===== config.mk =====
export PLATFORM = asap7
export DESIGN_NAME = mpc_bank_req_arb
export DESIGN_NICKNAME = d
export VERILOG_FILES = /design/src/rtl/mpc_bank_req_arb.sv
export SDC_FILE = /design/constraint.sdc
export NUM_CORES = 1
export LEC_CHECK = 0
export ABC_AREA = 1
export BUFFER_PORTS_ARGS = -buffer_cell BUFx2_ASAP7_75t_R
export CORE_AREA = 1.2 1.2 23.2 23.4
export CORNER = WC
export CTS_CLUSTER_DIAMETER = 5
export DETAILED_ROUTE_END_ITERATION = 12
export DIE_AREA = 0 0 24.4 24.6
export HOLD_SLACK_MARGIN = 5.0
export PLACE_DENSITY = 0.84
export SYNTH_ARGS = -nofsm -noshare
export SYNTH_HDL_FRONTEND = slang
export SYNTH_SLANG_ARGS = --single-unit

===== constraint.sdc =====
# times in ps, capacitances in fF
create_clock -name clk -period 720 [get_ports clk]
set_input_delay 216 -clock clk [delete_from_list [all_inputs] [get_ports clk]]
set_output_delay 216 -clock clk [all_outputs]
set_load 2 [all_outputs]

===== src/rtl/mpc_bank_req_arb.sv =====
`default_nettype none
// ============================================================================
// Module      : mpc_bank_req_arb
// Description : Round-robin bank request arbiter with per-channel credit
//               limits and a single registered output slot toward the HTU.
// Revision    : 1.0 - initial release
// ============================================================================
// u_bank_req packing, MSB first:
//   {channel_1hot_id[2:0], wbuffer_id, op[2:0], addr[31:0], wdata}
module mpc_bank_req_arb #(
    parameter int NumCh          = 3,
    parameter int MaxOutstanding = 4,
    parameter int WbufWidth      = 7,
    parameter int ClWordWidth    = 128,
    parameter int CntWidth       = $clog2(MaxOutstanding + 1)
) (
    input  logic                            clk,
    input  logic                            rst,
    input  logic [NumCh-1:0]                ch_req_valid,
    output logic [NumCh-1:0]                ch_req_ready,
    input  logic [3*NumCh-1:0]              ch_req_op,
    input  logic [32*NumCh-1:0]             ch_req_addr,
    input  logic [WbufWidth*NumCh-1:0]      ch_req_wbuf_id,
    input  logic [ClWordWidth*NumCh-1:0]    ch_req_wdata,
    input  logic [NumCh-1:0]                ch_done_valid,
    output logic                            u_bank_req_valid,
    input  logic                            u_bank_req_ready,
    output logic [3+WbufWidth+3+32+ClWordWidth-1:0] u_bank_req,
    output logic [CntWidth*NumCh-1:0]       ch_outstanding,
    output logic                            err_credit
);

    typedef struct packed {
        logic [2:0]             channel_1hot_id;
        logic [WbufWidth-1:0]   wbuffer_id;
        logic [2:0]             op;
        logic [31:0]            addr;
        logic [ClWordWidth-1:0] wdata;
    } bank_req_t;

    localparam logic [1:0] C_PTR_RESET = 2'd2;

    bank_req_t        r_req;
    logic             r_out_vld;
    logic [1:0]       r_last_ptr;
    logic             r_err;

    logic [NumCh-1:0] w_elig;
    logic [NumCh-1:0] w_grant;
    logic [NumCh-1:0] w_err_hit;
    logic [1:0]       w_idx;
    logic [1:0]       w_win;
    logic             w_found;
    logic             w_load_en;
    logic             w_accept;
    bank_req_t        w_load;

    assign w_load_en    = !r_out_vld || u_bank_req_ready;
    assign ch_req_ready = w_grant & {NumCh{w_load_en && !rst}};
    assign w_accept     = |ch_req_ready;

    // Search starts just after the last granted channel, wrapping mod NumCh.
    always_comb begin
        w_grant = '0;
        w_win   = r_last_ptr;
        w_found = 1'b0;
        w_idx   = '0;
        for (int k = 1; k <= NumCh; k++) begin
            w_idx = 2'((int'(r_last_ptr) + k) % NumCh);
            if (!w_found && w_elig[w_idx]) begin
                w_found        = 1'b1;
                w_grant[w_idx] = 1'b1;
                w_win          = w_idx;
            end
        end
    end

    always_comb begin
        w_load = '0;
        for (int i = 0; i < NumCh; i++) begin
            if (w_grant[i]) begin
                w_load.channel_1hot_id = 3'(1 << i);
                w_load.wbuffer_id      = ch_req_wbuf_id[i*WbufWidth +: WbufWidth];
                w_load.op              = ch_req_op[i*3 +: 3];
                w_load.addr            = ch_req_addr[i*32 +: 32];
                w_load.wdata           = ch_req_wdata[i*ClWordWidth +: ClWordWidth];
            end
        end
    end

    always_ff @(posedge clk) begin
        if (rst) begin
            r_req      <= '0;
            r_out_vld  <= 1'b0;
            r_last_ptr <= C_PTR_RESET;
        end else if (w_accept) begin
            r_req      <= w_load;
            r_out_vld  <= 1'b1;
            r_last_ptr <= w_win;
        end else if (u_bank_req_ready) begin
            r_out_vld  <= 1'b0;
        end
    end

    generate
        for (genvar gi = 0; gi < NumCh; gi++) begin : g_ch
            logic [CntWidth-1:0] r_cnt;

            // Eligibility uses the registered count; a same-cycle done only helps next cycle.
            assign w_elig[gi]    = ch_req_valid[gi] && (r_cnt < CntWidth'(MaxOutstanding));
            assign w_err_hit[gi] = ch_done_valid[gi] && !ch_req_ready[gi] && (r_cnt == '0);
            assign ch_outstanding[gi*CntWidth +: CntWidth] = r_cnt;

            always_ff @(posedge clk) begin
                if (rst) begin
                    r_cnt <= '0;
                end else if (ch_req_ready[gi] && !ch_done_valid[gi]) begin
                    r_cnt <= r_cnt + CntWidth'(1);
                end else if (!ch_req_ready[gi] && ch_done_valid[gi] && (r_cnt != '0)) begin
                    r_cnt <= r_cnt - CntWidth'(1);
                end
            end
        end
    endgenerate

    always_ff @(posedge clk) begin
        if (rst) begin
            r_err <= 1'b0;
        end else if (|w_err_hit) begin
            r_err <= 1'b1;
        end
    end

    assign u_bank_req_valid = r_out_vld;
    assign u_bank_req       = r_req;
    assign err_credit       = r_err;

endmodule
`default_nettype wire

==> results of run 1 <==
## routing by layer
| metal | global-route usage | wire [um] | vias to the layer above |
|---|---|---|---|
| M1 | - | - | 7379 |
| M2 | 0.2743 | 2129 | 9968 |
| M3 | 0.2598 | 3156 | 1609 |
| M4 | 0.05835 | 960 | 531 |
| M5 | 0.06954 | 626 | 0 |
| M6 | 0 | 0 | 0 |
| M7 | 0 | 0 | - |
## cells by family (layout without fill, tap and decap cells)
group                  after synthesis  in the layout
buffers and inverters              459           1162
AND/OR/NAND/NOR                    573            573
AO/OA/AOI/OAI                      648            648
flip-flops                         186            186
## layout by cell type, fill, tap and decap left out, drive strengths merged
cell type / n
OA21: 38
AND2: 139
OAI22: 1
AND3: 5
NAND3: 98
AND5: 3
NOR3: 2
DFFHQN: 186
AOI21: 106
OAI21: 419
AOI211: 78
INV: 312
NAND2: 210
CKINVDC: 1
OA211: 3
AO21: 3
AND4: 2
BUF: 849
OR3: 1
NOR2: 113
## critical path, delay by kind of cell (launching register included)
| family | cells | cell delay, ps |
|---|---|---|
| simple gates | 2 | 54 |
| compound gates | 4 | 98 |
| buf+inv | 2 | 87 |
| flops | 1 | 129 |
## sequential cells by signal, summed over array words and instances (netlist names)
register / flops
u_bank_req_valid: 1
u_bank_req: 173
r_last_ptr: 2
err_credit: 1
g_ch.r_cnt: 9
## path summary, 6_finish.rpt
check	slack, ps	startpoint	endpoint	cells past startpoint
setup / recovery	17	r_last_ptr[0]	ch_req_ready[0]	8
setup reg to reg	75	r_last_ptr[0]	u_bank_req[95]	13
hold / removal	102	u_bank_req[170]	u_bank_req[170]	2
hold reg to reg	102	u_bank_req[170]	u_bank_req[170]	2
## per-stage QoR
step	util	std cells	worst slack (ps)	TNS [ps]
final	0.5874	2731	17.10	0
after global routing	0.5874	2731	-2.656	-2.656
after CTS	0.5864	2726	0.6052	0
after detailed placement	0.5690	2687	-4.820	-14.54
after global placement	0.5690	2687	9.368	0
after floorplan	-	1866	47.87	0
## what timing repair did
item	CTS	global route
setup buffers	7	5
pin swaps	2	4
gates resized for setup	4	3
endpoints found under the setup margin	3	2
## layout make-up
| type | count | area (um^2) | share of cell area |
|---|---|---|---|
| clock buffer | 22 | 6.532 | 0.02319 |
| clock inverter | 10 | 1.137 | 0.004038 |
| inverter | 303 | 13.41 | 0.04763 |
| multi-input combinational | 1221 | 137.3 | 0.4877 |
| sequential | 186 | 54.27 | 0.1927 |
| tap | 162 | 4.724 | 0.01677 |
| timing repair buffer | 827 | 64.22 | 0.2280 |
## power groups by stage
stage          clock (mW)  combinational (mW)  sequential (mW)
5_1_grt             0.274               0.662            0.345
3_5_place_dp            0               0.628            0.351
2_1_floorplan           0               0.460            0.348
3_3_place_gp            0               0.621            0.350
6_report            0.264               0.634            0.343
4_1_cts             0.266               0.633            0.343
==> results by stage, run 1 <==
Status:
- The flow ran to the end, and the final reports show no timing, DRC or antenna violations.

Worst setup path:
- The signal on the critical path passes through BUFx3 > NOR2x1 > AOI21x1 > AOI21x1 > NOR2x1 > AOI21x1 > AOI21x1 > BUFx2.
- STA classifies the critical path startpoint as a flip-flop.
- The largest stage delay on the critical path is 129 ps.
- The critical path arrival is 487 ps.
- The cell repeated most along the worst path is AOI21x1_ASAP7_75t_R.
- The slowest stage of the critical path belongs to the cell DFFHQNx2_ASAP7_75t_R.
- For the worst setup path, the data required time is 504 ps.
- The highest net fanout along the worst path is 7.
- The critical path is of the reg2out type.
- The worst setup path is captured at an output port.

Route:
- The final antenna-violating net count is 0.
- For this block, the initial DRC count from the detailed router was 346.
- For this run, design rule violations remaining after detail routing come to 0.
- After detailed routing, the average wire length per cell comes to 2.517 um.
- The first detailed-routing pass took 4 iterations.
- The detailed-route vias per instance is 7.135.
- The routed wire length is 6.873 mm.
- Summing over every cut layer, the via total after detailed routing is 19490.

Yosys:
- The post-synthesis register bit count is 186.
- The biggest area consumer among synthesized cells is DFFHQNx1_ASAP7_75t_R.
- Synthesis produced a netlist with a net count of 2385.
- Of the post-synthesis cell area, the dominant cell type holds 0.2502.
- In the post-synthesis netlist, the biggest area contributors are DFFHQNx1_ASAP7_75t_R 25%, OAI21x1_ASAP7_75t_R 23%, NAND2x1_ASAP7_75t_R 8.4%.
- The cell area after technology mapping is 216.8 um^2.
- The adder-cell area share of the yosys netlist is 0.
- In this run the mean area of a mapped cell was 0.1162 um^2.
- Of the total synthesized cell area, the portion taken by XOR and XNOR cells is 0.
- The compound-gate portion of the synthesized area came to 0.3668.
- The main flop type after synthesis is DFFHQNx1_ASAP7_75t_R.
- The netlist uses 26 different library cells.
- The most numerous cell in the Yosys netlist is OAI21x1_ASAP7_75t_R.
- The synthesized netlist cell count is 1866.
- Counting flops with an async set or reset pin after synthesis yields a share of 0.
- Ranked by instance count, the synthesized netlist is headed by 419 x OAI21x1_ASAP7_75t_R, 300 x INVx1_ASAP7_75t_R, 209 x NAND2x1_ASAP7_75t_R, 186 x DFFHQNx1_ASAP7_75t_R, 139 x AND2x2_ASAP7_75t_R.
- The area fraction in and, or, nand and nor cells after synthesis is 0.2659.
- Of the synthesized area, sequential elements account for 0.2502.
- The number of warning messages in the yosys log is 1.
- The dominant combinational cell family by area after synthesis is compound AO/OA/AOI/OAI gates.

Floorplan:
- The core region is 479.5 um^2.
- Measured along the y axis, the die boundary spans 24.60 um.
- The die area is 600.2 um^2.
- For this configuration, the core starts out at a cell density of 0.4521.
- The floorplan step set the die width to 24.40 um.
- The number of primary I/O pins is 706.
- In this run the core area contains 81 standard-cell rows.

Global routing:
- The remaining global-route overflow is 0.
- Entering global routing, the biggest net connects 49 pins.
- The number of global-route vias before repair is 18800.
- Across every metal layer, demand over resource in global routing totals 0.1344.
- The wire length of the first global-routing pass is 10.19 mm.

Pwr:
- The share of total power dissipated in the clock network is 0.213.
- The switching share of power is 0.4045.
- The internal power of the cells totals 735.0 uW.
- Dividing total power by cell area gives a power density of 4403 nW/um^2.
- The analysis attributes to cell leakage a power of 3489 nW.
- The share of total power dissipated in sequential elements is 0.276.
- Summed over all nets, the switching power comes to 501.7 uW.
- Total power for the finished layout comes to 1.240 mW.
- The share of total power dissipated in combinational logic is 0.511.
- The worst supply voltage drop on vdd is 0.003873 V.

Run:
- The max-capacitance violation count is 0.

Placed design:
- The quantity of I/O buffers inserted on ports is 705.
- The instance area after placement is 272.8 um^2.
- The HPWL after detailed placement is 5.728 mm.
- Routability-driven placement finished with a final weighted congestion of 0.6329.

Clock tree:
- The clock net in this run drives a total of 186 sinks.
- The clock passes through at most 2 buffers.
- In this run the number of H-tree levels came out at 4.
- Clock latency on the worst-skew pair, taken at its later pin, is 116 ps.
- TritonCTS built the clock tree.
- The tree is rooted in a BUFx8_ASAP7_75t_R.
- Clock-pin slew was measured on the worst setup and hold paths at 21 ps.
- The number of buffers created by CTS is 17.
- The post-cts hold buffer count is 0.

Timing:
- Setup violations remaining at the end of the flow were counted as 0.
- The max-slew headroom at the worst pin is 0.2335.
- The clock arrives with 8.546 ps of skew.
- The number of endpoints with negative hold slack in the final report is 0.
- Of the available clock period, the critical path in the final layout requires 0.9763.
- Final hold analysis gives a worst-case slack of 102.2 ps.
- The final critical path time including I/O delays and setup is 702.9 ps.
- For the pin with the worst max-slew slack, the measured transition is 245.3 ps.
- Setup repair after global routing could not meet its margin everywhere.
- The max-slew violation total from the final report is 0.
- The fmax is 1.423 GHz.

Layout:
- In the final layout, the share of cells above drive strength 1 is 0.4091.
- Relative to the synthesized area, the layout overhead comes to 29.91%.
- Counting the fill cells in the layout gives 2334.
- The finished cells cover 281.6 um^2.
- In the final design database the tool counted 3075 nets.
- The number of antenna diodes in the final layout is 0.

Hold path:
- The worst hold path belongs to the class reg2reg.
(Power assumes the default switching activity.)
==> run 2, diff against run 1 <==
--- a/config.mk
+++ b/config.mk
@@ -13,6 +13,7 @@
 export DETAILED_ROUTE_END_ITERATION = 12
 export DIE_AREA = 0 0 24.4 24.6
 export HOLD_SLACK_MARGIN = 5.0
+export MAX_ROUTING_LAYER = M5
 export PLACE_DENSITY = 0.84
 export SYNTH_ARGS = -nofsm -noshare
 export SYNTH_HDL_FRONTEND = slang
==> results by stage, run 2 (synthesis results as in run 1) <==
Status:
- The run finished with clean final reports.

Global routing:
- The remaining global-route overflow was 0 (unchanged).
- The global-route usage over all layers is 0.1748 (+0.04034).
- The wire length of the first global-routing pass was 10.21 mm (+0.21%).
- The number of global-route vias before repair is 18800 (-0.011%).
- The largest net degree at the start of global routing was 56 (+14%).

Pwr:
- The total power consumption of the routed design is 1.255 mW (+1.2%).
- The worst supply voltage drop on vdd came to 0.002960 V (-24%).
- The power density normalized to cell area is 4461 nW/um^2 (+1.3%).
- The total leakage power is 3480 nW (-0.28%).

Worst setup path:
- The number of buffer and inverter stages on the critical path is 2 (unchanged).
- The critical path in this run is classified as reg2out.
- The largest stage delay on the critical path is 128 ps (about the same).
- The signal on the critical path passes through AND2x4 > OAI21x1 > INVx1 > NOR2x1 > NOR2x1 > AOI21x1 > AOI21x1 > BUFx2.
- The capture instance of the worst register-to-register path is u_bank_req[134].
- The highest net fanout along the worst path came to 6 (-1).
- The critical path arrival was 494 ps (+7 ps).
- The family with the most delay on the worst path is flip-flops.
- The cell count of the worst reg-to-reg path is 14 (+1).
- The slowest stage of the critical path is the DFFHQNx2_ASAP7_75t_R cell.
- The slack of the worst reg-to-reg path is 50 ps (-24 ps).
- The required time at the worst-slack endpoint was 504 ps (about the same).
- The startpoint of the lowest-slack register-to-register path is r_last_ptr[0].
- STA classifies the critical path endpoint as an output port.
- The startpoint type of the worst setup path is a flip-flop.

Clock tree:
- The deepest level of the CTS H-tree came to 4 (unchanged).
- The clock root buffer is BUFx8_ASAP7_75t_R.
- The clock insertion delay at the later pin of the skew report is 117 ps (about the same).
- The post-cts hold buffer count is 0 (unchanged).
- The number of buffers created by CTS is 17 (unchanged).
- The maximum root-to-sink buffer count is 2 (unchanged).
- The number of sinks driven by the clock tree came to 186 (unchanged).
- TritonCTS built the clock tree.
- The register clock-pin slew on the reported worst setup and hold paths is 21 ps (about the same).

Route:
- The detailed-route vias per instance came to 7.113 (-0.32%).
- The starting DRC count in detailed routing is 296 (-14%).
- The via count is 19400 (-0.43%).
- The number of optimization iterations in the first detailed-route pass is 6 (+2).
- The final antenna-violating net count is 0 (unchanged).
- The routed wire length came to 6.851 mm (-0.32%).
- The final routed DRC violation total is 0 (unchanged).
- The wire length per cell after detailed routing came to 2.511 um (-0.21%).

Placed design:
- The instance area after placement came to 272.4 um^2 (-0.15%).
- The quantity of I/O buffers inserted on ports is 705 (unchanged).
- The weighted congestion at the end of routability-driven global placement came to 0.6924 (+9.4%).
- The half-perimeter wire length of the detailed placement result is 5.703 mm (-0.45%).

Layout:
- The final design instance area without fill is 281.4 um^2 (about the same).
- The synthesis-to-finish area growth was 29.81% (about the same).
- The number of flip-flops in the largest register is 173 (unchanged).
- Leaving out fill and tap cells, the most frequent cell in the layout is BUFx2_ASAP7_75t_R.
- The diode insertion count for antenna repair is 0 (unchanged).
- The top cell types in the final layout, fill and taps aside, are 753 x BUFx2_ASAP7_75t_R, 419 x OAI21x1_ASAP7_75t_R, 298 x INVx1_ASAP7_75t_R, 208 x NAND2x1_ASAP7_75t_R, 184 x DFFHQNx1_ASAP7_75t_R.
- The ratio of cells with drive above 1 in the final layout is 0.4084 (-0.0006908).
- The final-stage net count was 3072 (-0.098%).

Floorplan:
- The chip width was 24.40 um (unchanged).
- The effective utilization at floorplan is 0.4521 (unchanged).
- The height of the chip is 24.60 um (unchanged).
- The placeable core area is 479.5 um^2 (unchanged).
- The number of cell rows is 81 (unchanged).
- The number of primary I/O pins is 706 (unchanged).
- The die area was 600.2 um^2 (unchanged).

Hold path:
- The count of cells along the worst hold path is 2 (unchanged).
- The sink of the worst hold path is u_bank_req[170].
- The min-delay analysis places its worst path in the category reg2reg.
- The worst hold path begins at u_bank_req[170].

Timing:
- The number of endpoints failing setup at the final stage is 0 (unchanged).
- The fmax is 1.408 GHz (-1.0%).
- The max-slew headroom at the worst pin is 0.2021 (-0.03140).
- The max-slew violation total from the final report is 0 (unchanged).
- The part of the cycle the worst path needs came to 0.9863 (+0.01003).
- The final critical path time including I/O delays and setup was 710.1 ps (+7.219 ps).
- The setup total negative slack was 0 ps (unchanged).
- The worst-case clock skew is 9.934 ps (+1.388 ps).
- The slew of the pin with the lowest slew margin is 255.3 ps (+10.05 ps).
- The post-route worst hold slack is 100.7 ps (-1.485 ps).
- The number of endpoints with negative hold slack in the final report is 0 (unchanged).

Run:
- The max-capacitance violation count is 0 (unchanged).
run 2: cell count changes in the layout (fill, tap and decap cells not counted), sizes merged:
| cell | change |
|---|---|
| BUF | +3 |
| INV | -5 |
| CKINVDC | -1 |
run 2: layer usage:
| layer | global-route usage | vias up | routed length (um) |
|---|---|---|---|
| M3 | 0.2668 | 1534 | 3224 |
| M2 | 0.2755 | 9939 | 2182 |
| M5 | 0.06385 | 0 | 578 |
| M7 | - | - | 0 |
| M1 | - | 7373 | - |
| M4 | 0.05208 | 557 | 865 |
| M6 | - | 0 | 0 |
run 2: final cells by class:
type / instances / area (um^2)
clock buffer: 28 / 7.771
clock inverter: 4 / 0.3645
fill: 2312 / 198.1
inverter: 303 / 13.40
multi-input combinational: 1221 / 137.4
sequential: 186 / 54.27
tap: 162 / 4.724
timing repair buffer: 824 / 63.48
run 2: metrics by stage:
step | worst slack [ps] | instances | utilization
final | 9.877 | 2728 | 0.5869
after CTS | 1.100 | 2727 | 0.5863
after global routing | -3.242 | 2728 | 0.5869
after global placement | 3.189 | 2690 | 0.5682
after detailed placement | -3.427 | 2690 | 0.5682
after floorplan | 47.87 | 1866 | -
run 2: worst max-delay path by stage:
| stage | from | to | slack, ps | cells after the start |
|---|---|---|---|---|
| after floorplan | ch_req_valid[0] | ch_req_ready[2] | 48 | 5 |
| after global placement | ch_req_valid[2] | ch_req_ready[0] | 3 | 10 |
| after detailed placement | ch_req_valid[2] | ch_req_ready[0] | -3 | 10 |
| after CTS | r_last_ptr[0] | ch_req_ready[0] | 1 | 8 |
| after global routing | r_last_ptr[0] | ch_req_ready[0] | -3 | 8 |
| final | r_last_ptr[0] | ch_req_ready[0] | 10 | 8 |
run 2: power breakdown:
| part | total, mW | internal (mW) | switching, mW |
|---|---|---|---|
| sequential | 0.343 | 0.327 | 0.0157 |
| clock | 0.283 | 0.182 | 0.101 |
| combinational | 0.629 | 0.246 | 0.380 |
run 2: repair_timing:
| action | CTS | global route |
|---|---|---|
| setup buffers | 5 | 1 |
| pin swaps | 2 | 2 |
| endpoints found under the setup margin | 3 | 2 |
| resized for setup | 5 | 3 |
| hold endpoints to repair | 0 | 0 |
run 2: worst min-delay path, stage by stage (launching register included):
cell	delay, ps
DFFHQNx1_ASAP7_75t_R	71
INVx1_ASAP7_75t_R	15
OA21x2_ASAP7_75t_R	36
